The PDK used here is IHP SG13G2 with a modified .lib file: the timing, capacitance and power values were changed, while the .lef, .gds and wire RC files are unchanged. All results below are for the modified .lib, and differ from what the original PDK gives.

--- src/rtl/interrupt_request_controller_if.sv ---
// Handshake/bus bundle between peripheral requests, the interrupt controller and the CPU core.
// The master modport is the controller's view; slave is the surrounding system's view.
interface interrupt_request_controller_if #(
  parameter int unsigned N_SRC = 8
) ();

  logic [N_SRC-1:0] irq_req;
  logic [N_SRC-1:0] irq_mask;
  logic             nmi_req;
  logic             INA;
  logic             INT;
  logic             NMI;
  logic             INTD;
  logic [N_SRC-1:0] irq_ack;
  logic             busy;

  modport master (
    input  irq_req,
    input  irq_mask,
    input  nmi_req,
    input  INA,
    output INT,
    output NMI,
    output INTD,
    output irq_ack,
    output busy
  );

  modport slave (
    output irq_req,
    output irq_mask,
    output nmi_req,
    output INA,
    input  INT,
    input  NMI,
    input  INTD,
    input  irq_ack,
    input  busy
  );

endinterface

--- src/rtl/interrupt_request_controller.sv ---
// Device-side interrupt controller: arbitrates maskable requests and an edge-triggered NMI,
// raises INT/NMI to the CPU, waits for INA and, for maskable interrupts, shifts the winning
// vector out MSB first on INTD and pulses the serviced device's ack.
module interrupt_request_controller #(
  parameter int unsigned N_SRC   = 8,
  parameter int unsigned VEC_W   = 3,
  parameter int unsigned TIMEOUT = 64
) (
  input logic                           clk,
  input logic                           rst,
  interrupt_request_controller_if.master bus
);

  localparam int unsigned CntW = $clog2(VEC_W + 1);
  localparam int unsigned TmoW = $clog2(TIMEOUT + 1);
  localparam logic [CntW-1:0] BitLast = CntW'(VEC_W - 1);
  localparam logic [TmoW-1:0] TmoLast = TmoW'(TIMEOUT - 1);

  typedef enum logic [2:0] {
    StIdle,
    StNmiReq,
    StIntReq,
    StVecShift,
    StGap
  } state_e;

  state_e state_q, state_d;

  logic             nmi_prev_q;
  logic             nmi_pending_q, nmi_pending_d;
  logic [TmoW-1:0]  tmo_cnt_q;
  logic [VEC_W-1:0] vec_q;
  logic [VEC_W-1:0] shift_q;
  logic [CntW-1:0]  bit_cnt_q;

  logic [N_SRC-1:0] pend;
  logic [VEC_W-1:0] winner;
  logic             nmi_edge;
  logic             tmo_last;
  logic             shift_last;

  assign pend       = bus.irq_req & ~bus.irq_mask;
  assign nmi_edge   = bus.nmi_req & ~nmi_prev_q;
  assign tmo_last   = (tmo_cnt_q == TmoLast);
  assign shift_last = (bit_cnt_q == BitLast);

  // Lowest-index pending source wins; scan from the top so the lowest hit is assigned last.
  always_comb begin
    winner = '0;
    for (int i = int'(N_SRC) - 1; i >= 0; i--) begin
      if (pend[i]) winner = VEC_W'(i);
    end
  end

  // NMI edges set the pending flag in any state; acknowledge in StNmiReq clears it.
  always_comb begin
    nmi_pending_d = nmi_pending_q;
    if (state_q == StNmiReq && bus.INA) nmi_pending_d = 1'b0;
    if (nmi_edge) nmi_pending_d = 1'b1;
  end

  // State register.
  always_ff @(posedge clk) begin
    if (rst) begin
      state_q <= StIdle;
    end else begin
      state_q <= state_d;
    end
  end

  // Next-state logic; arbitration only happens in StIdle.
  always_comb begin
    state_d = state_q;
    unique case (state_q)
      StIdle: begin
        if (nmi_pending_q) begin
          state_d = StNmiReq;
        end else if (|pend) begin
          state_d = StIntReq;
        end
      end
      StNmiReq: begin
        if (bus.INA) state_d = StGap;
      end
      StIntReq: begin
        if (bus.INA) begin
          state_d = StVecShift;
        end else if (tmo_last) begin
          state_d = StGap;
        end
      end
      StVecShift: begin
        if (shift_last) state_d = StGap;
      end
      StGap: begin
        state_d = StIdle;
      end
      default: begin
        state_d = StIdle;
      end
    endcase
  end

  // Datapath: NMI edge detect, timeout counter, vector latch and serialiser.
  always_ff @(posedge clk) begin
    if (rst) begin
      nmi_prev_q    <= 1'b1;
      nmi_pending_q <= 1'b0;
      tmo_cnt_q     <= '0;
      vec_q         <= '0;
      shift_q       <= '0;
      bit_cnt_q     <= '0;
    end else begin
      nmi_prev_q    <= bus.nmi_req;
      nmi_pending_q <= nmi_pending_d;

      // Counter is zero whenever INT_REQ is entered and counts each cycle spent there.
      if (state_q == StIntReq) begin
        tmo_cnt_q <= tmo_cnt_q + 1'b1;
      end else begin
        tmo_cnt_q <= '0;
      end

      // Vector stays latched for the whole service even if the request or mask changes.
      if (state_q == StIdle && !nmi_pending_q && |pend) begin
        vec_q <= winner;
      end

      if (state_q == StIntReq && bus.INA) begin
        shift_q   <= vec_q;
        bit_cnt_q <= '0;
      end else if (state_q == StVecShift) begin
        shift_q   <= shift_q << 1;
        bit_cnt_q <= bit_cnt_q + 1'b1;
      end
    end
  end

  // Moore outputs decoded from the current state.
  always_comb begin
    bus.INT     = 1'b0;
    bus.NMI     = 1'b0;
    bus.INTD    = 1'b0;
    bus.irq_ack = '0;
    bus.busy    = (state_q != StIdle);
    unique case (state_q)
      StIdle: begin
      end
      StNmiReq: begin
        bus.NMI = 1'b1;
      end
      StIntReq: begin
        bus.INT = 1'b1;
      end
      StVecShift: begin
        bus.INTD = shift_q[VEC_W-1];
        if (shift_last) bus.irq_ack = {{(N_SRC - 1){1'b0}}, 1'b1} << vec_q;
      end
      StGap: begin
      end
      default: begin
      end
    endcase
  end

endmodule

--- src/flat_wrapper.sv ---
// flat-port wrapper written by rule: the top's interface ports become plain ports
module interrupt_request_controller_flat 
#(
  parameter int unsigned N_SRC   = 8,
  parameter int unsigned VEC_W   = 3,
  parameter int unsigned TIMEOUT = 64
)
  (clk, rst, bus_irq_req, bus_irq_mask, bus_nmi_req, bus_INA, bus_INT, bus_NMI, bus_INTD, bus_irq_ack, bus_busy);
  interrupt_request_controller_if #(.N_SRC(N_SRC)) bus_i ();
  input logic clk;
  input logic rst;
  input wire logic [$bits(bus_i.irq_req)-1:0] bus_irq_req;
  input wire logic [$bits(bus_i.irq_mask)-1:0] bus_irq_mask;
  input wire logic [$bits(bus_i.nmi_req)-1:0] bus_nmi_req;
  input wire logic [$bits(bus_i.INA)-1:0] bus_INA;
  output wire logic [$bits(bus_i.INT)-1:0] bus_INT;
  output wire logic [$bits(bus_i.NMI)-1:0] bus_NMI;
  output wire logic [$bits(bus_i.INTD)-1:0] bus_INTD;
  output wire logic [$bits(bus_i.irq_ack)-1:0] bus_irq_ack;
  output wire logic [$bits(bus_i.busy)-1:0] bus_busy;
  assign bus_i.irq_req = bus_irq_req;
  assign bus_i.irq_mask = bus_irq_mask;
  assign bus_i.nmi_req = bus_nmi_req;
  assign bus_i.INA = bus_INA;
  assign bus_INT = bus_i.INT;
  assign bus_NMI = bus_i.NMI;
  assign bus_INTD = bus_i.INTD;
  assign bus_irq_ack = bus_i.irq_ack;
  assign bus_busy = bus_i.busy;
  interrupt_request_controller #(.N_SRC(N_SRC), .VEC_W(VEC_W), .TIMEOUT(TIMEOUT)) u_core (.clk(clk), .rst(rst), .bus(bus_i));
endmodule
--- config.mk ---
export PLATFORM = ihp-sg13g2
export DESIGN_NAME = interrupt_request_controller_flat
export DESIGN_NICKNAME = d
export VERILOG_FILES = /design/src/rtl/interrupt_request_controller_if.sv /design/src/rtl/interrupt_request_controller.sv /design/src/flat_wrapper.sv
export SDC_FILE = /design/constraint.sdc
export NUM_CORES = 1
export LEC_CHECK = 0
export BUFFER_PORTS_ARGS = -buffer_cell sg13g2_buf_4
export CAP_MARGIN = 20
export CORE_AREA = 18 18 81 84
export DETAILED_ROUTE_END_ITERATION = 10
export DIE_AREA = 0 0 99 102
export LIB_FILES = /design/modified/sg13g2_stdcell_typ_1p20V_25C.lib
export PLACE_DENSITY = 0.79
export SLEW_MARGIN = 0
export SYNTH_ARGS = -nofsm -noshare
export SYNTH_HDL_FRONTEND = slang
export SYNTH_SLANG_ARGS = --single-unit
export TNS_END_PERCENT = 10
--- constraint.sdc ---
create_clock -name clk -period 2.4 [get_ports clk]
set_clock_uncertainty 0.2 [all_clocks]
set_input_delay 0 -clock clk [delete_from_list [all_inputs] [get_ports clk]]
set_output_delay 0 -clock clk [all_outputs]
set_load 0.02 [all_outputs]
--- ihp-sg13g2_excerpts/config.mk ---
# Some lines of ihp-sg13g2/config.mk
# The design's config.mk overrides what is set with ?=.
export DONT_USE_CELLS += \
sg13g2_lgcp_1 \
sg13g2_sighold \
sg13g2_slgcp_1 \
sg13g2_dfrbp_2
export IO_PLACER_V ?= Metal2
export IO_PLACER_H ?= Metal3
export MIN_ROUTING_LAYER    ?= Metal2
export MAX_ROUTING_LAYER    ?= Metal5
--- ihp-sg13g2_excerpts/tech.lef ---
# Some lines of ihp-sg13g2/lef/sg13g2_tech.lef
LAYER Metal1
  TYPE ROUTING ;
  DIRECTION HORIZONTAL ;
  PITCH 0.42 ;
  WIDTH 0.16 ;
END Metal1
LAYER Metal2
  TYPE ROUTING ;
  DIRECTION VERTICAL ;
  PITCH 0.48 ;
  WIDTH 0.20 ;
END Metal2
LAYER Metal3
  TYPE ROUTING ;
  DIRECTION HORIZONTAL ;
  PITCH 0.42 ;
  WIDTH 0.20 ;
END Metal3
LAYER Metal4
  TYPE ROUTING ;
  DIRECTION VERTICAL ;
  PITCH 0.48 ;
  WIDTH 0.20 ;
END Metal4
LAYER Metal5
  TYPE ROUTING ;
  DIRECTION HORIZONTAL ;
  PITCH 0.42 ;
  WIDTH 0.20 ;
END Metal5
# Some lines of ihp-sg13g2/lef/sg13g2_stdcell.lef
SITE CoreSite
  CLASS CORE ;
  SIZE 0.48 BY 3.78 ;
END CoreSite
--- ihp-sg13g2_excerpts/setRC.tcl ---
# Some lines of ihp-sg13g2/setRC.tcl
# Resistance in kohm and capacitance in pF, per um of wire. Final timing uses extracted values instead.
set_layer_rc -layer Metal2 -resistance 2.53519E-03 -capacitance 1.69121E-04
set_layer_rc -layer Metal3 -resistance 1.54329E-03 -capacitance 1.82832E-04
set_layer_rc -layer Metal4 -resistance 6.31424E-04 -capacitance 1.66454E-04
set_layer_rc -layer Metal5 -resistance 6.84051E-04 -capacitance 8.57431E-05
set_wire_rc -signal -resistance 2.07259E-03 -capacitance 1.73072E-04
set_wire_rc -clock -resistance 2.48603E-03 -capacitance 1.44812E-04
--- ihp-sg13g2_excerpts/modified/cells.lib ---
/* Modified .lib (not the original IHP SG13G2 values) */
/* Excerpt of the modified library that the flow read. It holds, for a selection of cell families,
   the type with the most total area after synthesis (run 1). Some cells of the worst setup path
   after synthesis (run 1) are included. Delay tables are given for some arcs of that path, cut to
   the rows and columns near its slews and loads. Of an arc's conditions, only those that set its
   delay on the path are kept. Further tables are examples, with their first few index points only.
   Other cells, attributes and tables are omitted. */
/* /design/modified/sg13g2_stdcell_typ_1p20V_25C.lib (modified) */
library (sg13g2_stdcell_typ_1p20V_25C) {
  delay_model : table_lookup;
  capacitive_load_unit (1,pf);
  leakage_power_unit : "1pW";
  time_unit : "1ns";
  voltage_unit : "1V";
  input_threshold_pct_fall : 50;
  input_threshold_pct_rise : 50;
  nom_voltage : 1.2;
  output_threshold_pct_fall : 50;
  output_threshold_pct_rise : 50;
  slew_lower_threshold_pct_fall : 20;
  slew_lower_threshold_pct_rise : 20;
  slew_upper_threshold_pct_fall : 80;
  slew_upper_threshold_pct_rise : 80;
  power_lut_template (POWER_7x7ds1) {
    variable_1 : input_transition_time;
    variable_2 : total_output_net_capacitance;
  }
  lu_table_template (TIMING_DELAY_7x7ds1) {
    variable_1 : input_net_transition;
    variable_2 : total_output_net_capacitance;
  }
  power_lut_template (passive_POWER_7x1ds1) {
    variable_1 : input_transition_time;
  }
  cell (sg13g2_a21oi_1) {
    area : 9.072;
    cell_leakage_power : 96.1607;
    pin (Y) {
      direction : "output";
      function : "!((A1*A2)+B1)";
      internal_power () {
        related_pin : "B1";
        rise_power (POWER_7x7ds1) {
          index_1 ("0.0186, 0.0966, 0.174");
          index_2 ("0.001, 0.0234, 0.039");
          values ( \
            "0.0019843, 0.00238021, 0.00234369", \
            "0.00193171, 0.00216001, 0.00220251", \
            "0.00206797, 0.00209228, 0.00214493" \
          );
        }
      }
    }
    pin (A1) {
      direction : "input";
      capacitance : 0.00415921;
    }
    pin (A2) {
      direction : "input";
      capacitance : 0.0042083;
    }
    pin (B1) {
      direction : "input";
      capacitance : 0.00397204;
    }
  }
  cell (sg13g2_a22oi_1) {
    area : 10.8486;
    pin (Y) {
      direction : "output";
      function : "!((A1*A2)+(B1*B2))";
      timing () {
        related_pin : "B2";
        timing_sense : negative_unate;
        timing_type : combinational;
        when : "(A1 * !A2)";
        cell_fall (TIMING_DELAY_7x7ds1) {
          index_1 ("0.0186, 0.0966");
          index_2 ("0.001, 0.0234, 0.039");
          values ( \
            "0.0529421, 0.196617, 0.294582", \
            "0.091571, 0.260741, 0.359764" \
          );
        }
      }
    }
    pin (A1) {
      direction : "input";
      capacitance : 0.00428298;
    }
    pin (A2) {
      direction : "input";
      capacitance : 0.00427205;
    }
    pin (B1) {
      direction : "input";
      capacitance : 0.00419226;
    }
    pin (B2) {
      direction : "input";
      capacitance : 0.00416124;
    }
  }
  cell (sg13g2_and2_1) {
    area : 9.072;
    cell_leakage_power : 148.619;
    pin (X) {
      direction : "output";
      function : "(A*B)";
      timing () {
        related_pin : "B";
        timing_sense : positive_unate;
        timing_type : combinational;
        cell_rise (TIMING_DELAY_7x7ds1) {
          index_1 ("0.0966, 0.174, 0.3294, 0.6408");
          index_2 ("0.001, 0.0234");
          values ( \
            "0.0966929, 0.162843", \
            "0.116717, 0.184005", \
            "0.145601, 0.215287", \
            "0.18515, 0.262187" \
          );
        }
      }
    }
    pin (A) {
      direction : "input";
      capacitance : 0.00335618;
    }
    pin (B) {
      direction : "input";
      capacitance : 0.00334768;
    }
  }
  cell (sg13g2_buf_1) {
    area : 7.2576;
    cell_leakage_power : 81.6346;
    pin (X) {
      direction : "output";
      function : "A";
      timing () {
        related_pin : "A";
        timing_sense : positive_unate;
        timing_type : combinational;
        cell_rise (TIMING_DELAY_7x7ds1) {
          index_1 ("0.0186, 0.0966");
          index_2 ("0.001, 0.0234");
          values ( \
            "0.054174, 0.125693", \
            "0.090442, 0.162659" \
          );
        }
      }
    }
    pin (A) {
      direction : "input";
      capacitance : 0.00310084;
    }
  }
  cell (sg13g2_dfrbpq_1) {
    area : 48.9888;
    cell_leakage_power : 331.835;
    pin (Q) {
      direction : "output";
      function : "IQ";
      timing () {
        related_pin : "CLK";
        timing_sense : non_unate;
        timing_type : rising_edge;
        cell_rise (TIMING_DELAY_7x7ds1) {
          index_1 ("0.0186, 0.0966, 0.174");
          index_2 ("0.001, 0.0234, 0.039");
          values ( \
            "0.167254, 0.237065, 0.283413", \
            "0.207455, 0.277881, 0.324353", \
            "0.234921, 0.305218, 0.351678" \
          );
        }
      }
    }
    pin (CLK) {
      direction : "input";
      capacitance : 0.0034344;
      internal_power () {
        rise_power (passive_POWER_7x1ds1) {
          index_1 ("0.0186, 0.0966, 0.174");
          values ( \
            "0.0122619, 0.0118332, 0.0118625" \
          );
        }
      }
    }
    pin (D) {
      direction : "input";
      capacitance : 0.00176033;
    }
    pin (RESET_B) {
      direction : "input";
      capacitance : 0.00630746;
    }
    ff (IQ,IQN) {
      clear : "RESET_B'";
      clocked_on : "CLK";
      next_state : "D";
    }
  }
  cell (sg13g2_inv_1) {
    area : 5.4432;
    cell_leakage_power : 49.1425;
    pin (Y) {
      direction : "output";
      function : "!(A)";
      timing () {
        related_pin : "A";
        timing_sense : negative_unate;
        timing_type : combinational;
        cell_rise (TIMING_DELAY_7x7ds1) {
          index_1 ("0.0186, 0.0966, 0.174");
          index_2 ("0.001, 0.0234");
          values ( \
            "0.0263228, 0.108668", \
            "0.0509868, 0.163045", \
            "0.0633079, 0.206118" \
          );
        }
      }
    }
    pin (A) {
      direction : "input";
      capacitance : 0.00398576;
    }
  }
  cell (sg13g2_mux2_2) {
    area : 19.9584;
    cell_leakage_power : 259.805;
    pin (X) {
      direction : "output";
      function : "(!S*A0)+(S*A1)";
      timing () {
        related_pin : "A0";
        timing_sense : positive_unate;
        timing_type : combinational;
        cell_rise (TIMING_DELAY_7x7ds1) {
          index_1 ("0.0186, 0.0966");
          index_2 ("0.001, 0.0468, 0.078");
          values ( \
            "0.103513, 0.192926, 0.24377", \
            "0.146842, 0.23677, 0.28753" \
          );
        }
      }
    }
    pin (A0) {
      direction : "input";
      capacitance : 0.00401952;
    }
    pin (A1) {
      direction : "input";
      capacitance : 0.00416914;
    }
    pin (S) {
      direction : "input";
      capacitance : 0.00731116;
    }
  }
  cell (sg13g2_nand2_1) {
    area : 7.2576;
    cell_leakage_power : 64.9965;
    pin (Y) {
      direction : "output";
      function : "!(A*B)";
      timing () {
        related_pin : "A";
        timing_sense : negative_unate;
        timing_type : combinational;
        cell_rise (TIMING_DELAY_7x7ds1) {
          index_1 ("0.0186, 0.0966, 0.174");
          index_2 ("0.001, 0.0234, 0.039");
          values ( \
            "0.0199918, 0.0764371, 0.114484", \
            "0.0384609, 0.113971, 0.153376", \
            "0.0476778, 0.143711, 0.187822" \
          );
        }
      }
    }
    pin (A) {
      direction : "input";
      capacitance : 0.00343426;
    }
    pin (B) {
      direction : "input";
      capacitance : 0.00354396;
    }
  }
  cell (sg13g2_nor2_1) {
    area : 7.2576;
    cell_leakage_power : 92.0451;
    pin (Y) {
      direction : "output";
      function : "!(A+B)";
      internal_power () {
        related_pin : "B";
        rise_power (POWER_7x7ds1) {
          index_1 ("0.0186, 0.0966");
          index_2 ("0.001, 0.0234");
          values ( \
            "0.00285555, 0.00338965", \
            "0.00274891, 0.00306585" \
          );
        }
      }
    }
    pin (A) {
      direction : "input";
      capacitance : 0.00310149;
    }
    pin (B) {
      direction : "input";
      capacitance : 0.00297744;
    }
  }
  cell (sg13g2_nor2b_2) {
    area : 12.7008;
    pin (Y) {
      direction : "output";
      function : "!(A+!B_N)";
      timing () {
        related_pin : "B_N";
        timing_sense : positive_unate;
        timing_type : combinational;
        cell_rise (TIMING_DELAY_7x7ds1) {
          index_1 ("0.0966, 0.174, 0.3294");
          index_2 ("0.001, 0.0468, 0.078");
          values ( \
            "0.174876, 0.37819, 0.513315", \
            "0.212745, 0.417249, 0.552321", \
            "0.268344, 0.475246, 0.610375" \
          );
        }
      }
    }
    pin (A) {
      direction : "input";
      capacitance : 0.00578508;
    }
    pin (B_N) {
      direction : "input";
      capacitance : 0.00273408;
    }
  }
  cell (sg13g2_o21ai_1) {
    area : 9.072;
    cell_leakage_power : 149.435;
    pin (Y) {
      direction : "output";
      function : "!((A1+A2)*B1)";
      timing () {
        related_pin : "A1";
        timing_sense : negative_unate;
        timing_type : combinational;
        cell_rise (TIMING_DELAY_7x7ds1) {
          index_1 ("0.0186, 0.0966");
          index_2 ("0.001, 0.0234, 0.039");
          values ( \
            "0.103604, 0.346622, 0.513025", \
            "0.14779, 0.39685, 0.563692" \
          );
        }
      }
    }
    pin (A1) {
      direction : "input";
      capacitance : 0.00498989;
    }
    pin (A2) {
      direction : "input";
      capacitance : 0.00494409;
    }
    pin (B1) {
      direction : "input";
      capacitance : 0.00475025;
    }
  }
  cell (sg13g2_or4_2) {
    area : 16.3296;
    cell_leakage_power : 137.769;
    pin (X) {
      direction : "output";
      function : "(A+B+C+D)";
      timing () {
        related_pin : "A";
        timing_sense : positive_unate;
        timing_type : combinational;
        cell_rise (TIMING_DELAY_7x7ds1) {
          index_1 ("0.0186, 0.0966, 0.174");
          index_2 ("0.001, 0.0468, 0.078");
          values ( \
            "0.0714977, 0.14107, 0.181878", \
            "0.113251, 0.183053, 0.223827", \
            "0.143646, 0.215105, 0.255615" \
          );
        }
      }
    }
    pin (A) {
      direction : "input";
      capacitance : 0.00261928;
    }
    pin (B) {
      direction : "input";
      capacitance : 0.00254503;
    }
    pin (C) {
      direction : "input";
      capacitance : 0.00251277;
    }
    pin (D) {
      direction : "input";
      capacitance : 0.00242562;
    }
  }
  cell (sg13g2_tiehi) {
    area : 7.2576;
    cell_leakage_power : 36.001;
    pin (L_HI) {
      direction : "output";
      function : "1";
    }
  }
  cell (sg13g2_xnor2_1) {
    area : 14.5152;
    cell_leakage_power : 241.511;
    pin (Y) {
      direction : "output";
      function : "!(A^B)";
      timing () {
        related_pin : "A";
        timing_sense : non_unate;
        timing_type : combinational;
        cell_rise (TIMING_DELAY_7x7ds1) {
          index_1 ("0.0186, 0.0966");
          index_2 ("0.001, 0.0234");
          values ( \
            "0.0571159, 0.195736", \
            "0.0860347, 0.229512" \
          );
        }
      }
    }
    pin (A) {
      direction : "input";
      capacitance : 0.00764563;
    }
    pin (B) {
      direction : "input";
      capacitance : 0.0069201;
    }
  }
}
# results with the modified .lib
# [Cells and area after synthesis (run 1), for the excerpt's cell types]
[synth_cells_by_type] cell_type="dfrbpq_1" count=20 total_area_um2=979.8
[synth_cells_by_type] cell_type="nor2_1" count=19 total_area_um2=137.9
[synth_cells_by_type] cell_type="a21oi_1" count=10 total_area_um2=90.7
[synth_cells_by_type] cell_type="nand2_1" count=11 total_area_um2=79.8
[synth_cells_by_type] cell_type="and2_1" count=7 total_area_um2=63.5
[synth_cells_by_type] cell_type="xnor2_1" count=4 total_area_um2=58.1
[synth_cells_by_type] cell_type="mux2_2" count=2 total_area_um2=39.9
[synth_cells_by_type] cell_type="nor2b_2" count=3 total_area_um2=38.1
[synth_cells_by_type] cell_type="o21ai_1" count=4 total_area_um2=36.3
[synth_cells_by_type] cell_type="inv_1" count=6 total_area_um2=32.7
[synth_cells_by_type] cell_type="a22oi_1" count=3 total_area_um2=32.5
[synth_cells_by_type] cell_type="or4_2" count=1 total_area_um2=16.3
[synth_cells_by_type] cell_type="buf_1" count=2 total_area_um2=14.5
[synth_cells_by_type] cell_type="tiehi" count=1 total_area_um2=7.3
[synth_cells_by_type] cell_type="other types (15)" count=46 total_area_um2=495.3
[synth_cells_by_type] cell_type="all cells" count=139 total_area_um2=2122.7

# [Worst setup path after synthesis (run 1), arc by arc]
# OpenSTA, ideal clock, no wires.
[synth_path_start] kind="register to register" launch_clk_at_ns=0.0000
[synth_path_arcs] cell_type="dfrbpq_1" pins="CLK to Q" edge_in_out="rise to rise" input_slew_ns=0.0000 load_cap_pF=0.0273 cell_delay_ns=0.2389 out_arrival_ns=0.2389
[synth_path_arcs] cell_type="nor2b_2" pins="B_N to Y" edge_in_out="rise to rise" input_slew_ns=0.1271 load_cap_pF=0.0099 cell_delay_ns=0.2293 out_arrival_ns=0.4682
[synth_path_arcs] cell_type="nor2b_2" pins="B_N to Y" edge_in_out="rise to rise" input_slew_ns=0.0992 load_cap_pF=0.0454 cell_delay_ns=0.3731 out_arrival_ns=0.8414
[synth_path_arcs] cell_type="and2_1" pins="B to X" edge_in_out="rise to rise" input_slew_ns=0.3095 load_cap_pF=0.0042 cell_delay_ns=0.1520 out_arrival_ns=0.9934
[synth_path_arcs] cell_type="a22oi_1" pins="B2 to Y" edge_in_out="rise to fall" input_slew_ns=0.0369 load_cap_pF=0.0075 cell_delay_ns=0.1052 out_arrival_ns=1.0985
[synth_path_arcs] cell_type="a21oi_1" pins="A1 to Y" edge_in_out="fall to rise" input_slew_ns=0.1166 load_cap_pF=0.0018 cell_delay_ns=0.1240 out_arrival_ns=1.2225
[synth_capture] arrival_ns=1.2225 required_time_ns=2.0544 slack_ns=0.8319

# results with the modified .lib
==> impl_metrics.toml, run 1 <==
[worst_setup_path]
startpoint_type = "flip-flop"
critPathKind = "flip-flop to flip-flop"
cp_max_fo = 7
critPathCaptureType = "flip-flop"
critical_path_arrival_ns = 1.93
required_ns = 2.31
r2r_slack_ns = 0.38

[logic_synthesis]
yosys_warnings = 1
synth_compound_area_share_pct = 9.48
synth_cell_types = 29
yosys.area.top_type_share_pct = 46.2
postSynthCellCount = 139
syn-cell-area_sq_um = 2120
synth-seq-cells = 20
yosys.cell_count.top_type = "dfrbpq_1"
yosys-top-cells-count = "20 x dfrbpq_1, 19 x nor2_1, 12 x nor3_1, 11 x nand2_1, 10 x a21oi_1"
synthXorXnorAreaFrac_pct = 4.79
synth.area.top_cells = "dfrbpq_1 46%, nor2_1 6.5%, nor3_1 5.1%"
synthMuxAreaShare_pct = 1.88
synth_area_per_cell_sq_um = 15.3
ys_seq_area_share_pct = 46.2
yosys_most_used_dff = "dfrbpq_1"
yosysTopAreaCell = "dfrbpq_1"
yosys.area_share.simple_pct = 34.7
synth_comb_area_leader = "simple AND/OR/NAND/NOR gates"

[floorplan]
die_x_um = 99
nWellTaps = 0
fp-row-count = 17
core-area_sq_um = 4010
fp.dieArea_sq_um = 10100
start_util_pct = 52.9
num_io_pins = 32
die_y_um = 102

[clock_tree]
clock-sinks = 20
clk_pin_slew_ns = 0.07
cts_buffer_depth = 2
cts-root-buf = "buf_2"
cts-resized-gates = 0
numCtsBuffers = 5
cts_max_level = 2
cts_tree = "done"
insertion_delay_ns = 0.23

[finish]
multi_input_area_sq_um = 1080
fillers = 203
seqCellArea_sq_um = 980
layout-drive-gt1-share_pct = 22.1
fin_nets = 221
areaGrowthSynthToFinish_pct = 33.6
fin_cells = 199
n_antenna_cell = 0

[power_and_ir_drop]
power_density_nw_per_um2 = 331
p_total_uw = 940
ir_drop_mv = 3.65
p_leak_nw = 62.1

[global_routing]
grt_overflow_total = 0
antenna_found_initial = 0
grt_pass1_vias = 1154
grt_use_total_pct = 6.42
grt_max_degree = 8
grt_pass1_wl_mm = 7.14

[placed_design]
dp.cells = 189
port_buffers = 31
hpwl_mm = 3.37
routabilityCongestion = 0.535

[job]
cap_violations = 0

[detailed_routing]
first_iter_violations = 102
dr.pass1.iters = 4
dr_wl_metal3_mm = 1.65
wl_metal2_mm = 2.43
viasPerCell = 5.35
finalWirelength_mm = 4.14
vias = 1064
ant_nets = 0
drc = 0
dr_wl_metal4_um = 60
wl_per_cell_um = 20.8

[hold_path]
hp-class = "input port to flip-flop"

[timing]
max_freq_ghz = 0.494
hold_viol_final = 0
slew_headroom_pct = 84.6
tightest_slew_ns = 0.385
drv_fanout = 0
hold_slack_ns = 0.0146
fin_crit_ns = 2.02
setup-violations-final = 0
drv_slew = 0
tns_ns = 0
min_period_over_period_pct = 84.3
rsz0062_at_grt = "false"

[outcome]
outcome = "completed"
## where the power goes
group / switching (mW) / internal, mW
clock network: 0.0794 / 0.0399
logic: 0.121 / 0.113
registers: 0.0316 / 0.555
## cells by family after synthesis
| logic type | Yosys count |
|---|---|
| muxes | 2 |
| xor gates and xnor gates | 7 |
| DFF | 20 |
| and+or+nand+nor | 80 |
| buffers and inverters | 9 |
| other | 1 |
| AOI/OAI and AO/OA | 20 |
## path summary, 6_finish.rpt
kind                                         from                end  cells past startpoint
worst max-delay path            u_core.state_q[1]  u_core.shift_q[0]                      6
worst min-delay path               bus_irq_req[4]    u_core.vec_q[2]                      5
worst max register to register  u_core.state_q[1]  u_core.shift_q[0]                      6
worst min register to register  u_core.state_q[2]  u_core.state_q[0]                      1
## per-stage QoR
step                      util [%]  setup WS, ns  instance area, sq um
after floorplan                  -         0.832                  2260
after global placement        67.6         0.841                  2710
after detailed placement      67.6         0.741                  2710
after CTS                     70.7         0.391                  2840
after global routing          70.7         0.216                  2840
final                         70.7         0.376                  2840
## layout make-up
class | instances | area share (%)
flip-flops and latches | 20 | 34.5
multi-input cells | 109 | 38.1
repair buffers | 39 | 19.5
inverters | 6 | 1.15
clock buffers | 5 | 1.60
tie cells | 20 | 5.12
## timing repair
item,in CTS,in global routing
hold endpoints to repair,11,0
hold buffers,5,0
setup buffers,0,0
## worst max-delay path, cell delays in order (launching register included)
cell,delay (ns)
dfrbpq_1,0.29
nor2b_2,0.26
nor2b_2,0.37
and2_1,0.19
nand2_1,0.06
a21oi_1,0.11
dlygate4sd3_1,0.42
## sequential cells by signal, indices dropped and copies added (netlist names)
signal and cells:
u_core.bit_cnt_q 2, u_core.nmi_pending_q 1, u_core.nmi_prev_q 1, u_core.shift_q 3
u_core.state_q 3, u_core.tmo_cnt_q 7, u_core.vec_q 3
## routing by layer
metal | track usage [%] | share of wire (%) | vias up
Metal5 | 0 | 0 | -
Metal4 | 0 | 1.4 | 0
Metal3 | 9.55 | 40 | 11
Metal2 | 16.9 | 59 | 463
Metal1 | - | - | 590
## layout by cell type (no fill, tap or decap), types with 5 or more instances in the layout
master and count:
a21oi_1 10, and2_1 7, and3_1 5, buf_2 5, buf_4 31, dfrbpq_1 20
dlygate4sd3_1 5, inv_1 6, nand2_1 11, nand2b_1 7, nor2_1 19, nor2b_1 5
nor3_1 12, tiehi 20
Power figures use the tool's default switching activity.
==> run 2, diff against run 1 <==
Settings changed: CORE_AREA 18 18 81 84 to unset, CORE_MARGIN set to 18, CORE_UTILIZATION set to 53, DIE_AREA 0 0 99 102 to unset, PLACE_DENSITY 0.79 to 0.77.
Clock period 2.4 ns to 1.89 ns, I/O delays scaled along.
# results with the modified .lib
==> run 2 against run 1 <==
Worst hold slack gained 0.014 ns. Worst setup slack lost 0.20 ns. Clock power grew 27%. Sequential power grew 28%. Largest cell class unchanged.
==> impl_metrics.toml, run 2 (synthesized netlist as in run 1, its figures left out) <==
[clock_tree]
clk_pin_slew_ns = 0.08
numCtsBuffers = 5
cts_max_level = 2
cts-root-buf = "buf_2"
cts_buffer_depth = 2
insertion_delay_ns = 0.23
cts_tree = "done"
clock-sinks = 20

[floorplan]
nWellTaps = 0
fp.dieArea_sq_um = 9860
core-area_sq_um = 3800
fp-row-count = 16
start_util_pct = 55.8
die_x_um = 99.3
die_y_um = 99.3
num_io_pins = 32

[worst_setup_path]
required_ns = 1.69
path_cells = "nor2b_2, nand2_1, nor2_1, nand2_1, nor3_1, buf_4"
critPathCaptureType = "output port"
crit_buf_inv = 1
cp_max_fo = 6
critPathSlowestCell = "dfrbpq_2"
reg2reg_from = "u_core.state_q[1]"
slowest_delay_ns = 0.27
critical_path_arrival_ns = 1.51
crit_top_cell = "nand2_1"
r2r_slack_ns = 0.27
startpoint_type = "flip-flop"
r2r_cells = 5
critPathKind = "flip-flop to output port"
r2r-end = "u_core.state_q[1]"
crit_family = "simple AND/OR/NAND/NOR gates"

[timing]
min_period_over_period_pct = 90.5
drv_fanout = 0
tns_ns = 0
fin_crit_ns = 1.71
max_freq_ghz = 0.585
tightest_slew_ns = 0.287
rsz0062_at_grt = "false"
drv_slew = 0
setup-violations-final = 0
hold_viol_final = 0
slew_headroom_pct = 88.6

[finish]
regMostFlops = "u_core.tmo_cnt_q"
layout_common_cells = "31 x buf_4, 20 x tiehi, 19 x nor2_1, 19 x dfrbpq_1"
seqCellArea_sq_um = 982
multi_input_area_sq_um = 1090
largest_reg_flops = 7
final_common_cell = "buf_4"
layout-drive-gt1-share_pct = 23.4
fin_nets = 219
fin_cells = 197
areaGrowthSynthToFinish_pct = 32.5
n_antenna_cell = 0
fillers = 181

[detailed_routing]
finalWirelength_mm = 4.02
wl_per_cell_um = 20.4
ant_nets = 0
viasPerCell = 5.46
first_iter_violations = 99
vias = 1075
dr.pass1.iters = 4
drc = 0

[hold_path]
hp-start = "bus_irq_req[5]"
min_to = "u_core.vec_q[2]"
hold_depth = 5
hp-class = "input port to flip-flop"

[global_routing]
grt_use_total_pct = 6.27
grt_pass1_wl_mm = 6.69
antenna_found_initial = 0
grt_pass1_vias = 1112
grt_overflow_total = 0
grt_max_degree = 9

[placed_design]
dp.cells = 189
routabilityCongestion = 0.529
port_buffers = 31
hpwl_mm = 3.30

[power_and_ir_drop]
p_total_mw = 1.19
power_density_nw_per_um2 = 424
ir_drop_mv = 4.26
p_leak_nw = 55.8

[job]
cap_violations = 0

[outcome]
outcome = "completed"
run 2: what timing repair did:
item	CTS	global route
setup endpoints to repair	0	8
endpoints found under the hold margin	10	0
gates resized for setup	0	2
setup buffers	0	0
hold buffers	3	0
run 2: area by class of cell:
type,count,share of cell area (%)
Timing Repair Buffer,37,18.5
Tie cell,20,5.16
Sequential cell,20,34.9
Clock buffer,5,1.61
Multi-Input combinational cell,109,38.6
Inverter,6,1.16
run 2: per-stage QoR:
stage / hold slack [ns] / area, sq um / setup WS, ns / utilization, %
2_1_floorplan: -0.124 / 2260 / 0.322 / -
3_3_place_gp: -0.000916 / 2710 / 0.323 / 71.2
3_5_place_dp: 0.000802 / 2710 / 0.227 / 71.2
4_1_cts: 0.0211 / 2800 / 0.0167 / 73.7
5_1_grt: 0.0609 / 2810 / 0.0153 / 74.0
6_report: 0.0291 / 2810 / 0.180 / 74.0
run 2: power breakdown:
group          switching (mW)  internal [mW]
Sequential             0.0460          0.706
Combinational           0.148          0.141
Clock                   0.100         0.0507
Total                   0.294          0.898
run 2: routing by layer:
metal	global-route usage, %	wire [um]	vias up
Metal2	16.4	2150	460
Metal5	0	0	-
Metal4	0	123	0
Metal1	-	-	587
Metal3	9.58	1750	28
run 2: worst min-delay path, stage by stage:
cell and delay (ns):
buf_4 0.06, nand2b_1 0.06, nand3_1 0.09, a21oi_1 0.13
nor3_1 0.07
run 2: worst max path at each step:
stage               depth (start not counted)              start                 to
global route                                6  u_core.state_q[1]     bus_irq_ack[5]
floorplan                                   5  u_core.state_q[1]  u_core.state_q[1]
CTS                                         5  u_core.state_q[1]     bus_irq_ack[0]
detailed placement                          5  u_core.state_q[1]  u_core.state_q[1]
global placement                            5  u_core.state_q[1]  u_core.state_q[1]
finish                                      6  u_core.state_q[1]     bus_irq_ack[4]
==> run 3, diff against run 2 <==
Settings changed: ABC_AREA set to 1, CELL_PAD_IN_SITES_DETAIL_PLACEMENT set to 1, CELL_PAD_IN_SITES_GLOBAL_PLACEMENT set to 2, CORE_UTILIZATION 53 to 32.
# results with the modified .lib
==> run 3 against run 2 <==
Critical path depth unchanged. Critical path type unchanged. Combinational power is 56% higher. Core utilization shrank 30 points. Worst hold slack got worse by 0.024 ns. Sequential share of layout area is 3.6 points lower. Count of clock-buffer cells in the layout unchanged.
==> impl_metrics.toml, run 3 <==
[worst_setup_path]
reg2reg_from = "u_core.state_q[0]"
r2r_slack_ns = 0.44
crit_top_cell = "nand3_1"
critical_path_arrival_ns = 1.51
path_cells = "inv_8, nand3_1, nor3_2, nand3_1, inv_1, buf_4"
cp_max_fo = 7
critPathSlowestCell = "nor3_2"
critPathKind = "flip-flop to output port"
critPathCaptureType = "output port"
r2r_cells = 7
r2r-end = "u_core.shift_q[0]"
crit_family = "simple AND/OR/NAND/NOR gates"
slowest_delay_ns = 0.34
startpoint_type = "flip-flop"
crit_buf_inv = 3
required_ns = 1.69

[finish]
n_antenna_cell = 0
areaGrowthSynthToFinish_pct = 34.7
fin_util_pct = 44.4
regMostFlops = "u_core.tmo_cnt_q"
fin_area_sq_um = 3130
fin_nets = 278
final_common_cell = "nand2_1"
layout-drive-gt1-share_pct = 18.4
largest_reg_flops = 7
fillers = 545
layout_common_cells = "50 x nand2_1, 45 x inv_1, 36 x buf_4"

[outcome]
outcome = "completed"

[timing]
fin_crit_ns = 1.71
min_period_over_period_pct = 90.5
tightest_slew_ns = 0.441
drv_fanout = 0
rsz0062_at_grt = "false"
drv_slew = 0
hold_slack_ns = 0.00543
tns_ns = 0
fin_ws_ns = 0.179
slew_headroom_pct = 82.4
max_freq_ghz = 0.585
hold_viol_final = 0
setup-violations-final = 0

[hold_path]
min_to = "u_core.vec_q[1]"
hp-start = "bus_irq_req[3]"
hp-class = "input port to flip-flop"
hold_depth = 8

[logic_synthesis]
synth.area.top_cells = "dfrbpq_1 42%, nand2_1 16%, inv_1 11%"
syn-cell-area_sq_um = 2330
ys_seq_area_share_pct = 42.1
yosys-top-cells-count = "50 x nand2_1, 45 x inv_1, 27 x nand3_1, 20 x dfrbpq_1, 20 x nand2b_1"
yosys.cell_count.top_type = "nand2_1"
postSynthCellCount = 192
yosys_warnings = 1
synth-seq-cells = 20
yosysTopAreaCell = "dfrbpq_1"
yosys.area.top_type_share_pct = 42.1
yosys_most_used_dff = "dfrbpq_1"
synth_area_per_cell_sq_um = 12.1
synth_cell_types = 22

[global_routing]
metal4_usage_pct = 0
grt_pass1_wl_mm = 7.76
grt_busiest_layer = "Metal2"
grt_use_total_pct = 4.72
grt_max_degree = 9
grt_pass1_vias = 1382
grt_use_metal3_pct = 7.89
grt_overflow_total = 0
grt.metal2_usage_pct = 11.4
antenna_found_initial = 0

[placed_design]
placed_cell_area_sq_um = 2910
port_buffers = 31
pre_cts_ws_ns = 0.404
hpwl_mm = 3.95
routabilityCongestion = 0.496

[clock_tree]
numCtsBuffers = 5
insertion_delay_ns = 0.22
clock-sinks = 20
cts_buffer_depth = 2
cts_setup_buffers = 0
clk_pin_slew_ns = 0.05
cts_tree = "done"
cts-root-buf = "buf_4"
cts_max_level = 2

[detailed_routing]
viasPerCell = 4.74
wl_per_cell_um = 17.9
dr_wl_metal4_um = 22
dr_wl_metal3_mm = 1.91
ant_nets = 0
vias = 1213
first_iter_violations = 83
drc = 0
finalWirelength_mm = 4.58
dr.pass1.iters = 4
wl_metal2_mm = 2.65

[floorplan]
start_util_pct = 32.9
core-area_sq_um = 7070
die_x_um = 121
num_io_pins = 32
fp.dieArea_sq_um = 14700
fp-row-count = 22
die_y_um = 121
nWellTaps = 0

[power_and_ir_drop]
ir_drop_mv = 2.97
power_density_nw_per_um2 = 458
p_leak_nw = 151

[job]
cap_violations = 0
## run 3: cell types whose count changed after synthesis, sizes merged, moves of 3 or more
cell | previous run | this run
o21ai | 4 | 1
nor2b | 8 | 0
and3 | 5 | 2
nand2 | 11 | 54
inv | 6 | 49
nand2b | 8 | 20
a22oi | 3 | 0
nor3 | 12 | 3
a21oi | 10 | 0
xor2 | 3 | 0
xnor2 | 4 | 0
and2 | 7 | 2
nand3 | 4 | 27
nor2 | 19 | 6
## run 3: cells by family (layout without fill, tap and decap cells)
| kind of cell | count (synthesis) | in the layout | share of synthesized area (%) |
|---|---|---|---|
| buf+inv | 50 | 95 | 12.7 |
| other cells | 1 | 20 | 0.312 |
| flops | 20 | 20 | 42.1 |
| compound gates | 2 | 2 | 0.936 |
| simple gates | 119 | 119 | 43.9 |
## run 3: final cells by class
cell class / instances / area, sq um / area share (%)
Sequential cell: 20 / 980 / 31.3
Inverter: 49 / 288 / 9.21
Clock buffer: 5 / 72.6 / 2.32
Multi-Input combinational cell: 121 / 1040 / 33.3
Timing Repair Buffer: 41 / 604 / 19.3
Tie cell: 20 / 145 / 4.63
## run 3: routing by layer
metal   part of all wire, %  up-vias
Metal3                   42       10
Metal1                    -      704
Metal2                   58      499
Metal4                 0.48        0
Metal5                    0        -
## run 3: worst register-to-register path, stage delays in order (launching register included)
cell      delay [ns]
dfrbpq_1        0.23
inv_1           0.11
nand3_1         0.13
inv_1           0.16
nand2_2         0.17
o21ai_1         0.20
nand2_1         0.07
inv_1           0.05
## run 3: worst max-delay path by stage
stage          slack [ns]         startpoint  cells after the start           endpoint
3_3_place_gp         0.45  u_core.state_q[2]                      6     bus_irq_ack[7]
2_1_floorplan        0.59  u_core.state_q[2]                      7  u_core.shift_q[0]
3_5_place_dp         0.40  u_core.state_q[2]                      6     bus_irq_ack[7]
4_1_cts              0.14  u_core.state_q[2]                      6     bus_irq_ack[7]
5_1_grt              0.05  u_core.state_q[2]                      6     bus_irq_ack[7]
6_report             0.18  u_core.state_q[2]                      6     bus_irq_ack[5]
## run 3: timing repair
item,in CTS,in global routing
resized for setup,0,0
hold endpoints to repair,14,0
hold buffers,9,0
## run 3: power breakdown
group          switching, mW  total, mW  internal, mW
sequential            0.0496      0.788         0.739
clock                  0.104      0.198        0.0934
combinational          0.261      0.450         0.190
total                  0.414       1.44          1.02
## run 3: metrics by stage
stage	power (mW)	instances
after detailed placement	1.24	242
final	1.44	256
after global placement	1.23	242
after global routing	1.52	256
after CTS	1.45	256
after floorplan	1.10	211
